<file path="config.mk">
export PLATFORM = asap7
export DESIGN_NAME = rv_axi_arbiter
export DESIGN_NICKNAME = d
export VERILOG_FILES = /design/src/rtl/rv_axi_pkg.sv /design/src/rtl/rr_arbiter.sv /design/src/rtl/rv_axi_arbiter.sv
export SDC_FILE = /design/constraint.sdc
export NUM_CORES = 1
export LEC_CHECK = 0
export BUFFER_PORTS_ARGS = -buffer_cell BUFx2_ASAP7_75t_R
export CORE_ASPECT_RATIO = 1.2
export CORE_MARGIN = 1.2
export CORE_UTILIZATION = 45
export CORNER = TC
export DETAILED_ROUTE_END_ITERATION = 8
export PLACE_DENSITY_LB_ADDON = 0.15
export SYNTH_ARGS = -nofsm -noshare
export SYNTH_HDL_FRONTEND = slang
export SYNTH_SLANG_ARGS = --single-unit
</file>
<file path="constraint.sdc">
# times in ps, capacitances in fF
create_clock -name aclk -period 290 [get_ports aclk]
set_clock_uncertainty 20 [all_clocks]
set_input_delay 14.5 -clock aclk [delete_from_list [all_inputs] [get_ports aclk]]
set_output_delay 14.5 -clock aclk [all_outputs]
set_load 2 [all_outputs]
</file>
<file path="src/rtl/rv_axi_pkg.sv">
// Shared definitions for the rv32 AXI master-side blocks.
//   axarb_state_t : arbiter transaction FSM states (3-bit encoding)
//   AXI_OKAY / AXI_SLVERR : response codes; any code with bit 1 set is an error
//   AXI_AW : default AXI address width
package rv_axi_pkg;

  typedef logic [2:0] u3_t;

  typedef enum u3_t {
    StIdle  = 3'd0,
    StWr    = 3'd1,
    StBwait = 3'd2,
    StRd    = 3'd3,
    StRwait = 3'd4,
    StDone  = 3'd5
  } axarb_state_t;

  localparam logic [1:0] AXI_OKAY   = 2'b00;
  localparam logic [1:0] AXI_SLVERR = 2'b10;

  localparam int unsigned AXI_AW = 40;

endpackage

</file>
<file path="src/rtl/rr_arbiter.sv">
// Combinational requester arbiter for rv_axi_arbiter.
//   req     : per-requester request vector
//   last    : index of the most recently served requester
//   gnt     : one-hot grant (all zero when no request)
//   gnt_idx : binary index of the granted requester
// Default build: round-robin, searching last+1 .. last+NREQ modulo NREQ.
// With RV_AXI_ARB_FIXPRIO_EN defined: fixed priority, lowest index wins, last unused.
module rr_arbiter #(
  parameter int unsigned NREQ = 2,
  parameter int unsigned IW   = 1
) (
  input  logic [NREQ-1:0] req,
  input  logic [IW-1:0]   last,
  output logic [NREQ-1:0] gnt,
  output logic [IW-1:0]   gnt_idx
);

  logic found;

`ifdef RV_AXI_ARB_FIXPRIO_EN
  logic unused_last;
  assign unused_last = ^last;

  always_comb begin
    gnt     = '0;
    gnt_idx = '0;
    found   = 1'b0;
    for (int i = 0; i < int'(NREQ); i++) begin
      if (!found && req[i]) begin
        found   = 1'b1;
        gnt_idx = IW'(i);
      end
    end
    if (found) gnt[gnt_idx] = 1'b1;
  end
`else
  always_comb begin
    gnt     = '0;
    gnt_idx = '0;
    found   = 1'b0;
    // Start one past the last winner so every requester gets a turn.
    for (int i = 1; i <= int'(NREQ); i++) begin
      if (!found && req[(int'(last) + i) % int'(NREQ)]) begin
        found   = 1'b1;
        gnt_idx = IW'((int'(last) + i) % int'(NREQ));
      end
    end
    if (found) gnt[gnt_idx] = 1'b1;
  end
`endif

endmodule

</file>
<file path="src/rtl/rv_axi_arbiter.sv">
// Shares one single-beat 32-bit AXI master port between NREQ simple bus requesters.
// One AXI transaction (len 0) per grant; the granted requester gets a one-cycle ack.
//   aclk, arst_n        : clock, synchronous active-low reset
//   req/wr/adr/dw/be    : requester side, req held until ack
//   ack/dr/err          : completion pulse, read data and error flag (valid with ack)
//   aw*/w*/b*/ar*/r*    : AXI4 master channels, single beat
// Config macro RV_AXI_ARB_FIXPRIO_EN selects fixed priority instead of round-robin.
module rv_axi_arbiter
  import rv_axi_pkg::*;
#(
  parameter int unsigned NREQ = 2,
  parameter int unsigned AW   = AXI_AW
) (
  input  logic                      aclk,
  input  logic                      arst_n,
  input  logic [NREQ-1:0]           req,
  input  logic [NREQ-1:0]           wr,
  input  logic [NREQ-1:0][AW-1:0]   adr,
  input  logic [NREQ-1:0][31:0]     dw,
  input  logic [NREQ-1:0][3:0]      be,
  output logic [NREQ-1:0]           ack,
  output logic [31:0]               dr,
  output logic                      err,
  output logic [AW-1:0]             awaddr,
  output logic [7:0]                awlen,
  output logic                      awvalid,
  input  logic                      awready,
  output logic [31:0]               wdata,
  output logic [3:0]                wstrb,
  output logic                      wlast,
  output logic                      wvalid,
  input  logic                      wready,
  input  logic [1:0]                bresp,
  input  logic                      bvalid,
  output logic                      bready,
  output logic [AW-1:0]             araddr,
  output logic [7:0]                arlen,
  output logic                      arvalid,
  input  logic                      arready,
  input  logic [31:0]               rdata,
  input  logic [1:0]                rresp,
  input  logic                      rvalid,
  input  logic                      rlast,
  output logic                      rready
);

  localparam int unsigned IW = (NREQ > 1) ? $clog2(NREQ) : 1;

  axarb_state_t    state_q, state_d;
  logic [IW-1:0]   gnt_idx_q, gnt_idx_d;
  logic [IW-1:0]   last_q, last_d;
  logic [AW-1:0]   addr_q, addr_d;
  logic [31:0]     wdata_q, wdata_d;
  logic [3:0]      wstrb_q, wstrb_d;
  logic            wr_q, wr_d;
  logic [31:0]     rdata_q, rdata_d;
  logic            err_q, err_d;
  logic            aw_done_q, aw_done_d;
  logic            w_done_q, w_done_d;

  logic [NREQ-1:0] arb_gnt;
  logic [IW-1:0]   arb_idx;

  // Single-beat responses always carry rlast; nothing to check.
  logic unused_rlast;
  assign unused_rlast = rlast;

  rr_arbiter #(
    .NREQ (NREQ),
    .IW   (IW)
  ) u_rr_arbiter (
    .req     (req),
    .last    (last_q),
    .gnt     (arb_gnt),
    .gnt_idx (arb_idx)
  );

  // Channel payloads come from latched copies so they hold while valid is up.
  assign awaddr = addr_q;
  assign araddr = addr_q;
  assign wdata  = wdata_q;
  assign wstrb  = wstrb_q;
  assign awlen  = 8'd0;
  assign arlen  = 8'd0;
  assign wlast  = 1'b1;

  always_comb begin
    state_d   = state_q;
    gnt_idx_d = gnt_idx_q;
    last_d    = last_q;
    addr_d    = addr_q;
    wdata_d   = wdata_q;
    wstrb_d   = wstrb_q;
    wr_d      = wr_q;
    rdata_d   = rdata_q;
    err_d     = err_q;
    aw_done_d = aw_done_q;
    w_done_d  = w_done_q;
    awvalid   = 1'b0;
    wvalid    = 1'b0;
    bready    = 1'b0;
    arvalid   = 1'b0;
    rready    = 1'b0;
    ack       = '0;
    dr        = '0;
    err       = 1'b0;

    unique case (state_q)
      StIdle: begin
        if (|req) begin
          gnt_idx_d = arb_idx;
          addr_d    = adr[arb_idx];
          wdata_d   = dw[arb_idx];
          wstrb_d   = be[arb_idx];
          wr_d      = |(wr & arb_gnt);
          err_d     = 1'b0;
          aw_done_d = 1'b0;
          w_done_d  = 1'b0;
          state_d   = wr_d ? StWr : StRd;
        end
      end
      StWr: begin
        // AW and W complete independently, in any order.
        awvalid   = !aw_done_q;
        wvalid    = !w_done_q;
        aw_done_d = aw_done_q | awready;
        w_done_d  = w_done_q | wready;
        if (aw_done_d && w_done_d) state_d = StBwait;
      end
      StBwait: begin
        bready = 1'b1;
        if (bvalid) begin
          err_d   = (bresp & AXI_SLVERR) != AXI_OKAY;
          state_d = StDone;
        end
      end
      StRd: begin
        arvalid = 1'b1;
        if (arready) state_d = StRwait;
      end
      StRwait: begin
        rready = 1'b1;
        if (rvalid) begin
          rdata_d = rdata;
          err_d   = (rresp & AXI_SLVERR) != AXI_OKAY;
          state_d = StDone;
        end
      end
      StDone: begin
        ack[gnt_idx_q] = 1'b1;
        dr             = wr_q ? 32'd0 : rdata_q;
        err            = err_q;
        last_d         = gnt_idx_q;
        state_d        = StIdle;
      end
      default: state_d = StIdle;
    endcase
  end

  always_ff @(posedge aclk) begin
    if (!arst_n) begin
      state_q   <= StIdle;
      gnt_idx_q <= '0;
      last_q    <= IW'(NREQ - 1);
      addr_q    <= '0;
      wdata_q   <= '0;
      wstrb_q   <= '0;
      wr_q      <= 1'b0;
      rdata_q   <= '0;
      err_q     <= 1'b0;
      aw_done_q <= 1'b0;
      w_done_q  <= 1'b0;
    end else begin
      state_q   <= state_d;
      gnt_idx_q <= gnt_idx_d;
      last_q    <= last_d;
      addr_q    <= addr_d;
      wdata_q   <= wdata_d;
      wstrb_q   <= wstrb_d;
      wr_q      <= wr_d;
      rdata_q   <= rdata_d;
      err_q     <= err_d;
      aw_done_q <= aw_done_d;
      w_done_q  <= w_done_d;
    end
  end

endmodule

</file>
# ---- Word level (Yosys, flattened, before mapping)
# Index checks and enable logic that the tools add are counted.
dict set report classes {
  n_mul 0
  n_lt_le_gt_ge 6
  eq_ne 10
  n_bitwise 5
  div 0
  muxes 43
  shift 0
  addsub 2
  n_reduce_logical 17
}
# cell count
set ops {}
lappend ops {{2-to-1 mux 32 bit} 4}
lappend ops {{2-to-1 mux 40 bit} 2}
lappend ops {{2-to-1 mux 1 bit} 21}
lappend ops {{2-to-1 mux 3 bit} 5}
lappend ops {{case mux 3 bit (5 select lines)} 1}
lappend ops {{!= test 2 bit (second input constant)} 5}
lappend ops {{2-to-1 mux 4 bit} 2}
lappend ops {{== test 3 x 2 -> 1 bit (second input constant)} 2}
lappend ops {{== test 3 bit (second input constant)} 2}
lappend ops {{less-than comparator 2 x 3 -> 1 bit (second input constant)} 2}
lappend ops {{2-to-1 mux 2 bit} 3}
lappend ops {{AND reduction 2 bit} 3}
lappend ops {{AND reduction 5 bit} 1}
lappend ops {{logical AND 1 bit} 4}
lappend ops {{less-than comparator 1 x 2 -> 1 bit (second input constant)} 2}
lappend ops {{case mux 1 bit (2 select lines)} 2}
lappend ops {{AND reduction 4 bit} 1}
lappend ops {{OR reduction 2 bit} 2}
lappend ops {{== test 3 x 1 -> 1 bit (second input constant)} 1}
lappend ops {{zero test 1 bit} 3}
lappend ops {{zero test 3 bit} 1}
lappend ops {{case mux 1 bit (3 select lines)} 1}
lappend ops {{nonzero test 3 bit} 1}
lappend ops {{adder 1 bit (second input constant)} 2}
lappend ops {{6 further kinds} 10}
dict set report totals {
  register_bits 117
  latch_bits 0
  rom_bits 0
  output_inout_bits 173
  memories 0
  ram_bits 0
}

# ---- Depth between registers and ports, before layout
dict set report depth {
  word_depth 19
  depth_mapped 7
  mapped_depth_nobuf 5
}

# ---- By module
# From an unflattened synthesis, not the netlist that was laid out.
dict set report unflattened {
  hier_cells 775
  area_unflattened_um2 91.941
}
# module cells_per_inst n_inst seq_area_each_um2 area_each_um2
set modules_own_cells {}
lappend modules_own_cells {rv_axi_arbiter 771 1 34.117 91.592}
lappend modules_own_cells {rr_arbiter 4 1 0.000 0.350}

# ---- Worst setup path before layout
# Ideal clock, no wire load.
dict set report synth_path {
  kind {reg-to-reg}
  start {register state_q[2]}
  end {register addr_q[23] (netlist: araddr[23])}
  arrival_ps 215.8
  required_time_ps 249.9
  setup_time_ps 20.1
  stages_incl_launch_ff 6
  path_slack_ps 34.1
  cell_sequence {DFFHQNx1 > BUFx2 > BUFx2 > BUFx2 > AO21x1 > OA211x2}
}
dict set report synth_between {
  elab_chain_len 2
}
# element line
set synth_lines {}
lappend synth_lines {{from (decl)} rv_axi_arbiter.sv:49} ;# axarb_state_t state_q, state_d;
lappend synth_lines {{from (signal assigned)} rv_axi_arbiter.sv:162} ;# state_q <= StIdle;
lappend synth_lines {{from (signal assigned)} rv_axi_arbiter.sv:174} ;# state_q <= state_d;
lappend synth_lines {{zero test 3 bit} rv_axi_arbiter.sv:108} ;# unique case (state_q)
lappend synth_lines {{AND reduction 2 bit (no source line)} --}
lappend synth_lines {{to (signal assigned)} rv_axi_arbiter.sv:177} ;# addr_q <= addr_d;
lappend synth_lines {{to (decl)} rv_axi_arbiter.sv:52} ;# logic [AW-1:0] addr_q, addr_d;
# No other way between the ends.
# A chain may end at the register's enable or synchronous reset.

# ---- Worst setup path in the final report
dict set report layout_path {
  start {register state_q[2]}
  end {output dr[22]}
}
dict set report layout_between {
  elab_chain_len 2
}
# element line
set layout_lines {}
lappend layout_lines {{== test 3 bit} rv_axi_arbiter.sv:108}
lappend layout_lines {{2-to-1 mux 32 bit} rv_axi_arbiter.sv:108}
lappend layout_lines {{to (decl)} rv_axi_arbiter.sv:22} ;# output logic [31:0] dr,
# No other way between the ends.

==> summary.md <==
| Metric | Value |
|---|---|
| Crit path max-delay cell type | `DFFHQNx2` |
| Max cap viols | `0` |
| Clk slew on worst S/H paths | `15 ps` |
| Core area | `199 sq um` |
| IO buf count | `352` |
| Area growth, synth to finish | `74.5%` |
| Leak Pwr | `0.159 uW` |
| CP Launch Type | `flop` |
| Commonest non-fill, non-tap cell in the layout | `BUFx2` |
| Multi-input logic area | `45.1 sq um` |
| WL final | `3330 um` |
| Ports | `373` |
| Crit end category | `output pin` |
| Worst slew pin tran | `101 ps` |
| Total grt overflow | `0` |
| Worst skew pair latency | `82 ps` |
| Detailed placement HPWL | `1850 um` |
| CP required | `256 ps` |
| DR WL/cell | `2.00 um` |
| Max VDD drop | `0.00750 V` |
| Gr usage total | `0.118` |
| Average size of a mapped cell | `0.117 sq um` |
| Fin. Hold Viols | `0` |
| Fill cells | `825` |
| Synth Cell Area | `91.2 sq um` |
| Ranking of synthesized cells by area | `DFFHQNx1 (37%), AO21x1 (15%), OA211x2 (14%)` |
| Netlist cell types | `26` |
| Clock Path Buffers | `2` |
| Worst setup margin | `-38.6 ps` |
| XOR/XNOR share of the synthesized area | `0` |
| Failing checks | `setup timing` |
| CTS Sinks | `117` |
| Fin crit share | `1.13` |
| Post-synthesis simple-gate area fraction | `0.171` |
| Cts bufs inserted | `17` |
| Rel. slew slack | `0.685` |
| Post-synthesis compound-gate area fraction | `0.309` |
| H-tree lvl count | `4` |
| Yosys reg bits | `117` |
| FMAX | `3040 MHz` |
| Most frequent cells in the layout | `BUFx2 (777), AO21x1 (156), DFFHQNx1 (116)` |
| Crit-path leading delay family | `simple AND/OR/NAND/NOR gates` |
| Cell Rows | `57` |
| Final estimated routing congestion in global placement | `0.543` |
| Final non-filler cell total | `1,667` |
| Diode count | `0` |
| Vias in the first global route | `8,879` |
| Setup TNS Final | `-1201 ps` |
| CP Max Fanout | `8` |
| DR vias/cell | `6.28` |
| First-pass GRT wire length | `4280 um` |
| RSZ-0062 raised after global routing | `yes` |
| Hold WC Path Type | `input port to flop` |
| Root buf cell | `BUFx4` |
| Nets | `1,740` |
| Crit path time final | `329 ps` |
| Status | `complete, but fails checks` |
| Antenna Nets Post-Route | `0` |
| PwrDens | `20,000 mW/mm^2` |
| Via Count | `10.5k` |
| Placed cell count | `1,158` |
| Register area | `34.1 sq um` |
| Ys Warns | `1` |
| Die Footprint | `277 sq um` |
| Synth Instances | `778` |
| Post-synthesis sequential area ratio | `0.374` |
| Die Y | `18.0 um` |
| Initial Utilization | `0.459` |
| Share of layout cells above drive strength 1 | `0.711` |
| Chip Width | `15.4 um` |
| Residual DRC count | `0` |
| Final setup vio count | `51` |
| DRT Pass-1 Iters | `4` |
| Max Slew Vio Count | `0` |
| Area leader, netlist | `DFFHQNx1` |
| Largest net degree at the start of global routing | `54` |
| Worst Path Arrival | `294 ps` |
| Adder-Cell Fraction of Synth Area | `0` |
| Critical Path Max Stage Delay | `67 ps` |
| Critical path class | `flop to output pin` |
| Synth top area share | `0.374` |
| Initial DRC count | `241` |
| Largest family of logic cells by synthesized area | `compound AO/OA/AOI/OAI gates` |
| WP buf/inv | `3` |
| CTS tree | `built` |
| Worst-path cell chain | `INVx3 > AND3x4 > NAND2x2 > BUFx12f > NOR2x2 > BUFx6f` |
[cells by family after synthesis]
logic type,count (synthesis)
and+or+nand+nor,175
AOI/OAI and AO/OA,279
buffers and inverters,205
other,2
DFF,117
[worst register-to-register path: cells and delay by family, from the launching register on]
| kind | cells | stage delay (ps) |
|---|---|---|
| compound gates | 3 | 84 |
| buf+inv | 3 | 67 |
| flops | 1 | 58 |
| simple gates | 1 | 62 |
[metal layers]
| layer | GRT usage | up-vias | wire length (um) |
|---|---|---|---|
| M3 | 0.234 | 897 | 1690 |
| M2 | 0.230 | 5263 | 1020 |
| M6 | 0 | 0 | 0 |
| M7 | 0 | - | 0 |
| M4 | 0.0603 | 250 | 401 |
| M5 | 0.0549 | 0 | 224 |
| M1 | - | 4058 | - |
[metrics by stage]
step	util	power (uW)	hold slack, ps	area, sq um	setup WS, ps
floorplan	-	1900	13.9	91.9	34.1
global placement	0.573	2160	30.3	114	25.3
detailed placement	0.573	2170	30.5	114	24.1
CTS	0.707	3010	-39.5	140	-36.8
global route	0.802	3280	2.51	159	-46.1
finish	0.802	3190	6.54	159	-38.6
[Yosys cell counts (all sizes together)]
cell / number
OR3: 3
OA211: 110
AOI211: 1
OR4: 1
AO21: 156
TIELO: 1
NOR2: 38
TIEHI: 1
INV: 84
AO22: 3
AO32: 2
NAND2: 38
OA21: 2
DFFHQN: 117
OAI21: 3
OAI22: 1
AND3: 9
AND2: 86
BUF: 121
AO31: 1
[sequential cells by signal, summed over array words and instances, names as in the netlist]
register	flops
araddr	40
aw_done_q	1
err_q	1
gnt_idx_q	1
last_q	1
rdata_q	32
state_q	3
w_done_q	1
wdata	32
wr_q	1
wstrb	4
[layout make-up]
| type | count | area share |
|---|---|---|
| well taps | 114 | 0.0209 |
| clock buffers | 28 | 0.0412 |
| tie cells | 17 | 0.00467 |
| flip-flops and latches | 117 | 0.214 |
| inverters | 84 | 0.0238 |
| clock inverters | 4 | 0.00211 |
| repair buffers | 849 | 0.410 |
| multi-input cells | 454 | 0.283 |
[power by group]
| group | switching, uW | total, uW | internal [uW] |
|---|---|---|---|
| Clock | 217 | 702 | 485 |
| Combinational | 746 | 1600 | 859 |
| Sequential | 76.2 | 879 | 803 |
| Total | 1040 | 3190 | 2150 |
[path summary, 6_finish.rpt]
kind / start / to / slack [ps] / cells past startpoint
worst max-delay path: state_q[2]$_SDFFE_PN0P_ / dr[22] / -39 / 6
worst min-delay path: awready / aw_done_q$_SDFFE_PN0P_ / 7 / 6
worst max register to register: last_q$_SDFFE_PN1P_ / araddr[35]$_SDFFE_PN0P_ / -7 / 7
worst min register to register: wr_q$_SDFFE_PN0P_ / wr_q$_SDFFE_PN0P_ / 51 / 2
[repair_timing]
action                                 in CTS  in global routing
hold buffers                              243                218
setup endpoints to repair                  37                 76
pin swaps                                   1                  4
gates cloned                                3                  0
setup buffers                               2                 13
resized for setup                          54                 45
endpoints found under the hold margin     116                 76
Power figures use the tool's default switching activity.
